### config.mk
export PLATFORM = asap7
export DESIGN_NAME = det_result_collector
export DESIGN_NICKNAME = d
export VERILOG_FILES = /design/src/rtl/det_result_collector.sv
export SDC_FILE = /design/constraint.sdc
export NUM_CORES = 1
export LEC_CHECK = 0
export ABC_AREA = 1
export BUFFER_PORTS_ARGS = -buffer_cell BUFx4_ASAP7_75t_R
export CAP_MARGIN = 20
export CORE_MARGIN = 2
export CORE_UTILIZATION = 45
export CORNER = WC
export DETAILED_ROUTE_END_ITERATION = 12
export GPL_ROUTABILITY_DRIVEN = 0
export PLACE_DENSITY = 0.73
export SLEW_MARGIN = 25
export SYNTH_ARGS = -nofsm -noshare
export SYNTH_HDL_FRONTEND = slang
export SYNTH_SLANG_ARGS = --single-unit
### constraint.sdc
# times in ps, capacitances in fF
create_clock -name clk -period 580 [get_ports clk]
set_input_delay 29 -clock clk [delete_from_list [all_inputs] [get_ports clk]]
set_output_delay 29 -clock clk [all_outputs]
set_load 5 [all_outputs]
### src/rtl/det_result_collector.sv
// det_result_collector
//
// Sink for the 2x2 determinant datapath. Each accepted signed result is
// buffered in a small first-word-fall-through FIFO for a ready/valid
// consumer, and folded into running statistics: saturating sample count,
// wrapping signed sum, signed minimum and signed maximum.
//
// Ports:
//   clk         rising-edge clock
//   reset       synchronous, active-high; clears FIFO, stats and drop_err
//   in_valid    producer offers in_data this cycle
//   in_data     signed result (DATA_W bits, two's complement)
//   in_ready    FIFO not full
//   out_valid   FIFO head is valid
//   out_data    FIFO head value (combinational read)
//   out_ready   consumer takes the head this cycle
//   fill        current FIFO occupancy
//   sample_cnt  accepted-result count, saturating at all ones
//   sum         signed running sum, wraps modulo 2^SUM_W
//   min_val     signed minimum of accepted results
//   max_val     signed maximum of accepted results
//   drop_err    sticky: a result was offered while the FIFO was full
//
// Optional build macro DET_STATS_CLEAR_EN adds input stats_clr, which
// zeroes the statistics and drop_err without touching the FIFO.

module det_result_collector #(
    parameter int DATA_W = 8,
    parameter int DEPTH  = 4,
    parameter int SUM_W  = 12,
    parameter int CNT_W  = 8
) (
    input  logic                       clk,
    input  logic                       reset,
    input  logic                       in_valid,
    input  logic [DATA_W-1:0]          in_data,
    output logic                       in_ready,
    output logic                       out_valid,
    output logic [DATA_W-1:0]          out_data,
    input  logic                       out_ready,
    output logic [$clog2(DEPTH):0]     fill,
    output logic [CNT_W-1:0]           sample_cnt,
    output logic [SUM_W-1:0]           sum,
    output logic [DATA_W-1:0]          min_val,
    output logic [DATA_W-1:0]          max_val,
`ifdef DET_STATS_CLEAR_EN
    input  logic                       stats_clr,
`endif
    output logic                       drop_err
);

    localparam int PTR_W  = $clog2(DEPTH);
    localparam int FILL_W = PTR_W + 1;

    logic [DATA_W-1:0] mem_q [DEPTH];
    logic [PTR_W-1:0]  wrPtr_q, wrPtr_d;
    logic [PTR_W-1:0]  rdPtr_q, rdPtr_d;
    logic [FILL_W-1:0] fill_q, fill_d;

    logic [CNT_W-1:0]  cnt_q, cnt_d;
    logic [SUM_W-1:0]  sum_q, sum_d;
    logic [DATA_W-1:0] min_q, min_d;
    logic [DATA_W-1:0] max_q, max_d;
    logic              drop_q, drop_d;

    logic              push, pop, seen, statsClr;
    logic [SUM_W-1:0]  dataExt;

`ifdef DET_STATS_CLEAR_EN
    assign statsClr = stats_clr;
`else
    assign statsClr = 1'b0;
`endif

    // Handshake decode. in_ready depends only on registered fill, so a full
    // FIFO refuses input even if the head is being popped in the same cycle.
    assign in_ready  = (fill_q != FILL_W'(DEPTH));
    assign out_valid = (fill_q != '0);
    assign push      = in_valid & in_ready;
    assign pop       = out_valid & out_ready;
    assign out_data  = mem_q[rdPtr_q];
    assign fill      = fill_q;

    // Size cast of a signed operand sign-extends into the accumulator width.
    assign dataExt = SUM_W'($signed(in_data));
    assign seen    = (cnt_q != '0);

    // Pointers wrap naturally because DEPTH is a power of two.
    always_comb begin
        wrPtr_d = wrPtr_q;
        rdPtr_d = rdPtr_q;
        fill_d  = fill_q;
        if (push) wrPtr_d = wrPtr_q + PTR_W'(1);
        if (pop)  rdPtr_d = rdPtr_q + PTR_W'(1);
        if (push && !pop)
            fill_d = fill_q + FILL_W'(1);
        else if (pop && !push)
            fill_d = fill_q - FILL_W'(1);
    end

    // Statistics. A push coinciding with a clear (or arriving when nothing
    // has been seen yet) restarts the stats from that single sample.
    // The count saturates, while sum/min/max keep tracking every push.
    always_comb begin
        cnt_d  = cnt_q;
        sum_d  = sum_q;
        min_d  = min_q;
        max_d  = max_q;
        drop_d = drop_q;
        if (statsClr) begin
            cnt_d  = '0;
            sum_d  = '0;
            min_d  = '0;
            max_d  = '0;
            drop_d = 1'b0;
        end
        if (push) begin
            if (statsClr || !seen) begin
                cnt_d = CNT_W'(1);
                sum_d = dataExt;
                min_d = in_data;
                max_d = in_data;
            end else begin
                if (cnt_q != {CNT_W{1'b1}}) cnt_d = cnt_q + CNT_W'(1);
                sum_d = sum_q + dataExt;
                if ($signed(in_data) < $signed(min_q)) min_d = in_data;
                if ($signed(in_data) > $signed(max_q)) max_d = in_data;
            end
        end
        if (in_valid && !in_ready) drop_d = 1'b1;
    end

    // Storage array carries no reset; only the pointers define validity.
    always_ff @(posedge clk) begin
        if (push) mem_q[wrPtr_q] <= in_data;
    end

    // State registers; reset overrides any push or pop in the same cycle.
    always_ff @(posedge clk) begin
        if (reset) begin
            wrPtr_q <= '0;
            rdPtr_q <= '0;
            fill_q  <= '0;
            cnt_q   <= '0;
            sum_q   <= '0;
            min_q   <= '0;
            max_q   <= '0;
            drop_q  <= 1'b0;
        end else begin
            wrPtr_q <= wrPtr_d;
            rdPtr_q <= rdPtr_d;
            fill_q  <= fill_d;
            cnt_q   <= cnt_d;
            sum_q   <= sum_d;
            min_q   <= min_d;
            max_q   <= max_d;
            drop_q  <= drop_d;
        end
    end

    assign sample_cnt = cnt_q;
    assign sum        = sum_q;
    assign min_val    = min_q;
    assign max_val    = max_q;
    assign drop_err   = drop_q;

endmodule

==> results of run 1 <==
## power groups by stage
stage / Sequential, W / Clock [W] / Combinational (W)
final: 0.000197 / 0.0000844 / 0.000210
after global placement: 0.000202 / 0 / 0.000207
after detailed placement: 0.000202 / 0 / 0.000209
after global routing: 0.000199 / 0.0000893 / 0.000221
after CTS: 0.000197 / 0.0000851 / 0.000211
after floorplan: 0.000200 / 0 / 0.000171
## worst max-delay path, stage by stage (launching register included)
cell and delay [ps]:
DFFHQNx1 117, NAND2x2 37, OA21x2 43, INVx2 39, OR3x1 59, AOI21x1 82
INVx4 57, NAND3x1 35, AOI21x1 18
## cell families after synthesis
logic type / share of synthesized area, %
adder cells (fa/ha/maj): 0.4975
XOR/XNOR: 4.997
AND/OR/NAND/NOR: 24.12
flip-flops: 33.74
buffers and inverters: 8.068
AO/OA/AOI/OAI: 28.57
## layout by cell type, fill, tap and decap left out, types with 24 or more instances in the layout
cell	instances
INVx1	62
OAI21x1	32
NOR2x1	47
NAND2x1	62
BUFx4	70
AO21x1	71
DFFHQNx1	78
AND2x2	29
OA21x2	24
AOI21x1	43
## area by class of cell
class | instances | share of cell area, %
Clock buffer | 13 | 2.033
Clock inverter | 2 | 0.2259
Inverter | 69 | 4.122
Multi-Input combinational cell | 381 | 50.63
Sequential cell | 78 | 29.36
Tap cell | 88 | 3.313
Timing Repair Buffer | 82 | 10.31
## layer usage
| metal | part of all wire [%] | vias to the layer above |
|---|---|---|
| M3 | 50 | 210 |
| M2 | 39 | 2596 |
| M6 | 0 | 0 |
| M1 | - | 1926 |
| M5 | 2.1 | 0 |
| M4 | 8.4 | 40 |
| M7 | 0 | - |
## flip-flops by register name, indices dropped and copies added, names as in the netlist, named ones only
| register | count |
|---|---|
| mem_q | 32 |
| sum | 12 |
| max_val | 8 |
| min_val | 8 |
| sample_cnt | 8 |
| fill | 3 |
| rdPtr_q | 2 |
| wrPtr_q | 2 |
| drop_err | 1 |
## path summary, 6_finish.rpt
check	to	slack, ps
worst max-delay path	max_val[3]	81
worst min-delay path	sum[3]	12
worst max register to register	max_val[3]	81
worst min register to register	mem_q[3][5]	96
## stage by stage
step / total power [W] / std cells / setup WS, ps / instance area (µm²) / utilization (%)
2_1_floorplan: 0.0003711 / 557 / 123.1 / 67.40 / -
3_3_place_gp: 0.0004095 / 681 / 97.63 / 74.24 / 51.43
3_5_place_dp: 0.0004115 / 681 / 89.43 / 74.24 / 51.43
4_1_cts: 0.0004934 / 707 / 83.69 / 76.79 / 53.20
5_1_grt: 0.0005094 / 713 / 62.87 / 77.46 / 53.67
6_report: 0.0004919 / 713 / 81.41 / 77.46 / 53.67
==> impl_metrics.yaml, run 1 <==
power:
  netSwitchingPower_w: 0.0001774
  p_leak_nw: 940.1
  p_clk_share_pct: 17.2
  vdd_ir_drop_max_mv: 1.686
  powerDensity_nw_per_um2: 6350
  internal-power_w: 0.0003136
  seqPwrFrac_pct: 40.1
  combPwrFrac_pct: 42.7
  switching_share_pct: 36.06
global_routing:
  busiest_layer: "M2"
  grt-ovfl-total: 0
  use_m3_pct: 13.05
  grt_max_degree: 28
  m2_usage_pct: 13.15
  grt_usage_pct: 6.297
  grt_pass1_vias: 4461
  grt.m4_usage_pct: 2.951
  grt_pass1_wl_mm: 2.175
clock_network:
  ctsLongestPathBuffers: 2
  clkLatencyLatePin_ps: 95
  cts_hold_buf: 11
  post-cts-setup-buffers: 0
  clkTransAtPathRegs_ps: 38
  cts.sinks: 78
  post_cts_resized: 0
  cts_root_buf: "BUFx4"
  cts_buffers: 9
  htreeDepth: 3
  cts_tree: "built"
floorplanning:
  placementRows: 44
  io_pins: 62
  die_y_um: 16.24
  die_w_um: 16.24
  initial_utilization_pct: 46.70
  die-area_um2: 263.7
  core_um2: 144.3
routing:
  first_pass_iters: 4
  wl_m4_um: 114
  wl_m2_um: 533
  vias: 4772
  wl_per_cell_um: 1.896
  vias_per_cell: 6.693
  wl_m3_um: 674
  drcViolationCount: 0
  drt_wl_total_mm: 1.352
  drt_iter0_markers: 77
  drt.antenna.violating_nets: 0
timing:
  fmax_ghz: 2.006
  rsz0062_at_grt: "false"
  final-setup-viol-count: 0
  tightest_slew_ps: 215.4
  layout_min_cycle_time_ps: 498.6
  fin_tns_setup_ps: 0
  hold_viol: 0
  finalCritPeriodShare_pct: 85.96
  timing.clock.skew_ps: 6.514
  slew_headroom_pct: 32.70
  slew_viol_final: 0
  holdWs_ps: 12.39
placement:
  dp_hpwl_mm: 1.014
  portBuffers: 61
job:
  cap_violations: 0
yosys:
  ys_seq_area_share_pct: 33.74
  synth_most_common_cell: "DFFHQNx1"
  synth_area_leaders: "DFFHQNx1 34%, AO21x1 9.2%, NAND2x1 8.0%, AOI21x1 7.4%, NOR2x1 6.1%"
  syn_nets: 570
  ys_warn_count: 1
  syn_area_um2: 67.40
  synth-seq-cells: 78
  synthArstFlopShare_pct: 0
  yosys.area.top_type: "DFFHQNx1"
  synth_flop_cell: "DFFHQNx1"
  syn_inst: 557
  synth_top_area_share_pct: 33.74
  synth_commonest_cells: "78 x DFFHQNx1, 71 x AO21x1, 62 x INVx1, 62 x NAND2x1, 47 x NOR2x1"
  avgSynthCellArea_um2: 0.1210
  synth_cell_types: 30
outcome:
  status: "completed"
final_layout:
  multi_input_area_um2: 39.22
  drive_above_1_share_pct: 30.24
  n_antenna_cell: 0
  syn2layout_area_growth_pct: 14.93
  seqCellArea_um2: 22.74
  nets: 634
  fillers: 732
setup_path:
  startpoint: "fill[0]"
  start_kind: "flop"
  crit_arrival_ps: 585
  cp_max_fo: 13
  reg2regPathDepth: 8
  worstSetupEndpointType: "flop"
  cp_data_required_time_ps: 667
  crit-reg2reg-launch: "fill[0]"
  crit_type: "reg2reg"
min_path:
  whs_path_depth: 4
  hold_class: "in2reg"
  hold_start: "in_valid"
No activity file was read; power rests on OpenSTA's default activity.
==> run 2: changes to the inputs <==
Settings changed: GPL_TIMING_DRIVEN set to 0.
==> run 2 against run 1 <==
  * Clock power increased by 20%
  * Largest power group unchanged
  * Register-to-register slack worse by 4 ps
  * Final cell count grew 1.1%
  * Sequential power hardly changed
==> impl_metrics.yaml, run 2 (synthesized netlist as in run 1, its figures left out) <==
outcome:
  status: "completed"
routing:
  drt_iter0_markers: 97
  drcViolationCount: 0
  wl_per_cell_um: 1.972
  vias_per_cell: 6.620
  vias: 4773
  drt_wl_total_mm: 1.422
  drt.antenna.violating_nets: 0
  first_pass_iters: 4
timing:
  timing.clock.skew_ps: 9.603
  final-setup-viol-count: 0
  hold_viol: 0
  rsz0062_at_grt: "false"
  slew_headroom_pct: 50.24
  layout_min_cycle_time_ps: 505.0
  fmax_ghz: 1.980
  finalCritPeriodShare_pct: 87.07
  tightest_slew_ps: 159.2
  fin_tns_setup_ps: 0
  slew_viol_final: 0
global_routing:
  grt-ovfl-total: 0
  grt_usage_pct: 6.671
  grt_pass1_vias: 4498
  grt_pass1_wl_mm: 2.257
  grt_max_degree: 14
setup_path:
  cp_slowest_cell: "DFFHQNx1"
  crit_arrival_ps: 476
  crit_top_cell: "AO21x1"
  cp_slowest_stage_delay_ps: 119
  path_delay_family: "buffers and inverters"
  worstSetupEndpointType: "primary output"
  start_kind: "flop"
  cp_max_fo: 10
  ff2ff_setup_slack_ps: 77
  crit_type: "reg2out"
  path_buf_inv: 3
  cp_data_required_time_ps: 551
  crit_chain: "INVx1, BUFx2, AO21x1, AO21x1, NAND2x1, BUFx4"
placement:
  dp_hpwl_mm: 1.093
  portBuffers: 57
  placed_area_um2: 75.79
final_layout:
  seqCellArea_um2: 22.74
  n_antenna_cell: 0
  largest_reg_flops: 32
  largest-register: "mem_q"
  syn2layout_area_growth_pct: 16.07
  drive_above_1_share_pct: 31.12
  final_cell_area_um2: 78.24
  multi_input_area_um2: 39.22
  fillers: 807
  nets: 641
  mostFrequentLayoutCells: "78 x DFFHQNx1, 71 x AO21x1, 66 x BUFx4, 62 x INVx1, 62 x NAND2x1"
  final_common_cell: "DFFHQNx1"
floorplanning:
  die-area_um2: 263.7
  core_um2: 144.3
  io_pins: 62
  placementRows: 44
  die_y_um: 16.24
  initial_utilization_pct: 46.70
  die_w_um: 16.24
power:
  p_leak_nw: 952.1
  internal-power_w: 0.0003285
  switching_share_pct: 35.41
  powerDensity_nw_per_um2: 6520
  vdd_ir_drop_max_mv: 1.519
  netSwitchingPower_w: 0.0001806
  seqPwrFrac_pct: 38.8
  p_clk_share_pct: 19.8
  combPwrFrac_pct: 41.4
clock_network:
  clkTransAtPathRegs_ps: 43
  cts.sinks: 78
  cts_buffers: 9
  post-cts-setup-buffers: 0
  cts_root_buf: "BUFx4"
  clkLatencyLatePin_ps: 98
  htreeDepth: 3
  ctsLongestPathBuffers: 2
  cts_tree: "built"
min_path:
  hold_class: "in2reg"
job:
  cap_violations: 0
-- run 2: cell types whose count changed in the layout (fill, tap and decap cells not counted), sizes merged --
cell / change
BUF: +8
-- run 2: stage by stage --
step / util (%) / power [W] / worst slack [ps] / hold WS, ps / cells
3_5_place_dp: 52.51 / 0.0004152 / 80.77 / 94.44 / 702
3_3_place_gp: 52.51 / 0.0004131 / 81.66 / 93.53 / 702
5_1_grt: 54.20 / 0.0005284 / 48.70 / 5.101 / 721
4_1_cts: 54.20 / 0.0005130 / 68.44 / 6.883 / 721
2_1_floorplan: - / 0.0003711 / 123.1 / 52.07 / 557
6_report: 54.20 / 0.0005101 / 74.97 / 7.249 / 721
-- run 2: worst reg2reg max path: cells and delay by family, from the launching register on --
family / cells / stage delay [ps]
buffers and inverters: 4 / 168
AOI/OAI and AO/OA: 2 / 89
and+or+nand+nor: 3 / 109
DFF: 1 / 117
-- run 2: cell type report --
type	count	share of cell area, %
Buffer	29	2.870
Multi-Input combinational cell	381	50.13
Clock buffer	14	2.609
Sequential cell	78	29.07
Clock inverter	2	0.2423
Inverter	69	4.081
Timing Repair Buffer	60	7.715
Tap cell	88	3.280
-- run 2: per-layer routing --
layer  routed length [µm]  GRT usage [%]  vias to the layer above
M1                      -              -                     1941
M6                      0              0                        0
M3                    726          13.99                      216
M2                    542          13.80                     2566
M7                      0              0                        -
M4                    114          2.370                       50
M5                     38          2.030                        0
-- run 2: power groups by stage --
stage / Clock (W) / Combinational, W / Sequential (W)
final: 0.000101 / 0.000211 / 0.000198
after CTS: 0.000102 / 0.000213 / 0.000198
after detailed placement: 0 / 0.000212 / 0.000203
after global routing: 0.000106 / 0.000222 / 0.000200
after global placement: 0 / 0.000210 / 0.000203
after floorplan: 0 / 0.000171 / 0.000200
-- run 2: worst paths after layout --
path,startpoint,end,depth (start not counted)
worst max-delay path,flop,out_data[5],6
worst min-delay path,in_valid,sum[6],4
worst max register to register,fill[0],mem_q[3][6],9
worst min register to register,mem_q[3][7],mem_q[3][7],2
-- run 2: repair_timing --
item                      4_1_cts  5_1_grt
hold buffers                    3        0
hold endpoints to repair       16        0
resized for setup               0        0
==> run 3: changes to the inputs <==
Settings changed: BUFFER_PORTS_ARGS -buffer_cell BUFx4_ASAP7_75t_R to not set, DONT_BUFFER_PORTS set to 1, PLACE_DENSITY 0.73 to 0.69.
==> run 3 against run 2 <==
  * Non-clock buffer count shrank 49
  * Via count shrank 4.0%
  * Routed wire length grew 1.8%
  * Total power shrank 10%
  * Critical path type is now reg2reg
  * Clock-buffer cell count shrank 1
  * Critical endpoint is now mem_q[3][6]
  * Final cell count shrank 7.1%
  * Register-to-register slack is essentially flat
  * Critical path depth grew 3
  * Clock power shrank 29%
==> impl_metrics.yaml, run 3 (synthesized netlist as in run 1, its figures left out) <==
timing:
  tightest_slew_ps: 163.0
  timing.clock.skew_ps: 6.283
  final-setup-viol-count: 0
  fmax_ghz: 1.993
  layout_min_cycle_time_ps: 501.7
  rsz0062_at_grt: "false"
  finalCritPeriodShare_pct: 86.50
  fin_tns_setup_ps: 0
  slew_headroom_pct: 49.06
  slew_viol_final: 0
  holdWs_ps: 9.279
  hold_viol: 0
clock_network:
  cts.sinks: 78
  clkTransAtPathRegs_ps: 36
  htreeDepth: 3
  cts_root_buf: "BUFx4"
  clkLatencyLatePin_ps: 93
  cts_tree: "built"
  ctsLongestPathBuffers: 2
  cts_buffers: 9
floorplanning:
  die-area_um2: 263.7
  io_pins: 62
  die_y_um: 16.24
  die_w_um: 16.24
  placementRows: 44
  core_um2: 144.3
  initial_utilization_pct: 46.70
global_routing:
  grt_pass1_wl_mm: 2.257
  grt_pass1_vias: 4426
  grt_max_degree: 12
  grt-ovfl-total: 0
  grt_usage_pct: 6.793
final_layout:
  syn2layout_area_growth_pct: 7.031
  final_common_cell: "DFFHQNx1"
  largest_reg_flops: 32
  nets: 592
  n_antenna_cell: 0
  largest-register: "mem_q"
  drive_above_1_share_pct: 25.09
  mostFrequentLayoutCells: "78 x DFFHQNx1, 71 x AO21x1, 62 x INVx1, 62 x NAND2x1, 47 x NOR2x1"
  fillers: 766
power:
  combPwrFrac_pct: 41.1
  p_clk_share_pct: 15.6
  vdd_ir_drop_max_mv: 1.566
  seqPwrFrac_pct: 43.3
  netSwitchingPower_w: 0.0001737
  p_leak_nw: 785.8
  powerDensity_nw_per_um2: 6341
  switching_share_pct: 37.97
  internal-power_w: 0.0002830
routing:
  wl_m2_um: 523
  wl_m3_um: 740
  wl_per_cell_um: 2.161
  drt_wl_total_mm: 1.448
  drt.antenna.violating_nets: 0
  wl_m4_um: 136
  drt_iter0_markers: 77
  drcViolationCount: 0
  vias: 4582
  first_pass_iters: 4
  vias_per_cell: 6.839
placement:
  portBuffers: 0
  dp_hpwl_mm: 1.102
setup_path:
  crit_chain: "NAND2x2, OA21x2, INVx2, BUFx3, OR3x1, BUFx3, BUFx3, NAND2x1, OA21x2"
  startpoint: "fill[0]"
  crit_arrival_ps: 576
  crit_type: "reg2reg"
  crit-reg2reg-launch: "fill[0]"
  worstSetupEndpointType: "flop"
  crit_top_cell: "BUFx3"
  cp_max_fo: 10
  cp_slowest_stage_delay_ps: 116
  cp_slowest_cell: "DFFHQNx1"
  reg2regPathDepth: 9
  start_kind: "flop"
  cp_data_required_time_ps: 654
job:
  cap_violations: 0
min_path:
  whs_path_depth: 4
  hold_start: "in_data[1]"
  hold_class: "in2reg"
outcome:
  status: "completed"
-- run 3: per-layer routing --
layer / GRT usage, % / share of wire [%] / up-vias
M7: 0 / 0 / -
M6: 0 / 0 / 0
M5: 1.907 / 3.2 / 0
M4: 3.279 / 9.4 / 53
M3: 14.64 / 51 / 195
M2: 12.98 / 36 / 2493
M1: - / - / 1841
-- run 3: worst paths after layout --
check / to / slack [ps]
worst max register to register: mem_q[3][6] / 78
worst min register to register: mem_q[3][7] / 97
worst max-delay path: mem_q[3][6] / 78
worst min-delay path: max_val[1] / 9
-- run 3: final cells by class --
cell class	count	area, µm²	share of cell area (%)
Timing Repair Buffer	11	0.8019	1.112
Tap cell	88	2.566	3.557
Buffer	29	2.245	3.112
Sequential cell	78	22.74	31.53
Inverter	69	3.193	4.426
Multi-Input combinational cell	381	39.22	54.37
Clock inverter	1	0.07290	0.1011
Clock buffer	13	1.298	1.799
-- run 3: power groups by stage --
stage	clock (W)	sequential [W]	combinational (W)
finish	0.0000713	0.000198	0.000188
global route	0.0000764	0.000200	0.000197
CTS	0.0000722	0.000198	0.000189
detailed placement	0	0.000203	0.000187
global placement	0	0.000203	0.000185
floorplan	0	0.000200	0.000171
-- run 3: what timing repair did --
| item | 4_1_cts | 5_1_grt |
|---|---|---|
| hold buffers | 11 | 0 |
| gates resized for setup | 0 | 0 |
| setup buffers | 0 | 0 |
| endpoints found under the hold margin | 37 | 0 |
-- run 3: metrics by stage --
step	utilization, %	instances	power (W)	setup WS, ps	instance area [µm²]
after CTS	49.98	670	0.0004596	78.62	72.14
after global routing	49.98	670	0.0004738	48.27	72.14
after global placement	48.47	645	0.0003880	83.96	69.97
final	49.98	670	0.0004575	78.28	72.14
after floorplan	-	557	0.0003711	123.1	67.40
after detailed placement	48.47	645	0.0003905	82.33	69.97
-- run 3: worst max-delay path: cells and delay by family, from the launching register on --
| kind | cells | cell delay [ps] |
|---|---|---|
| buffers and inverters | 4 | 167 |
| flip-flops | 1 | 116 |
| AND/OR/NAND/NOR | 3 | 108 |
| AO/OA/AOI/OAI | 2 | 90 |
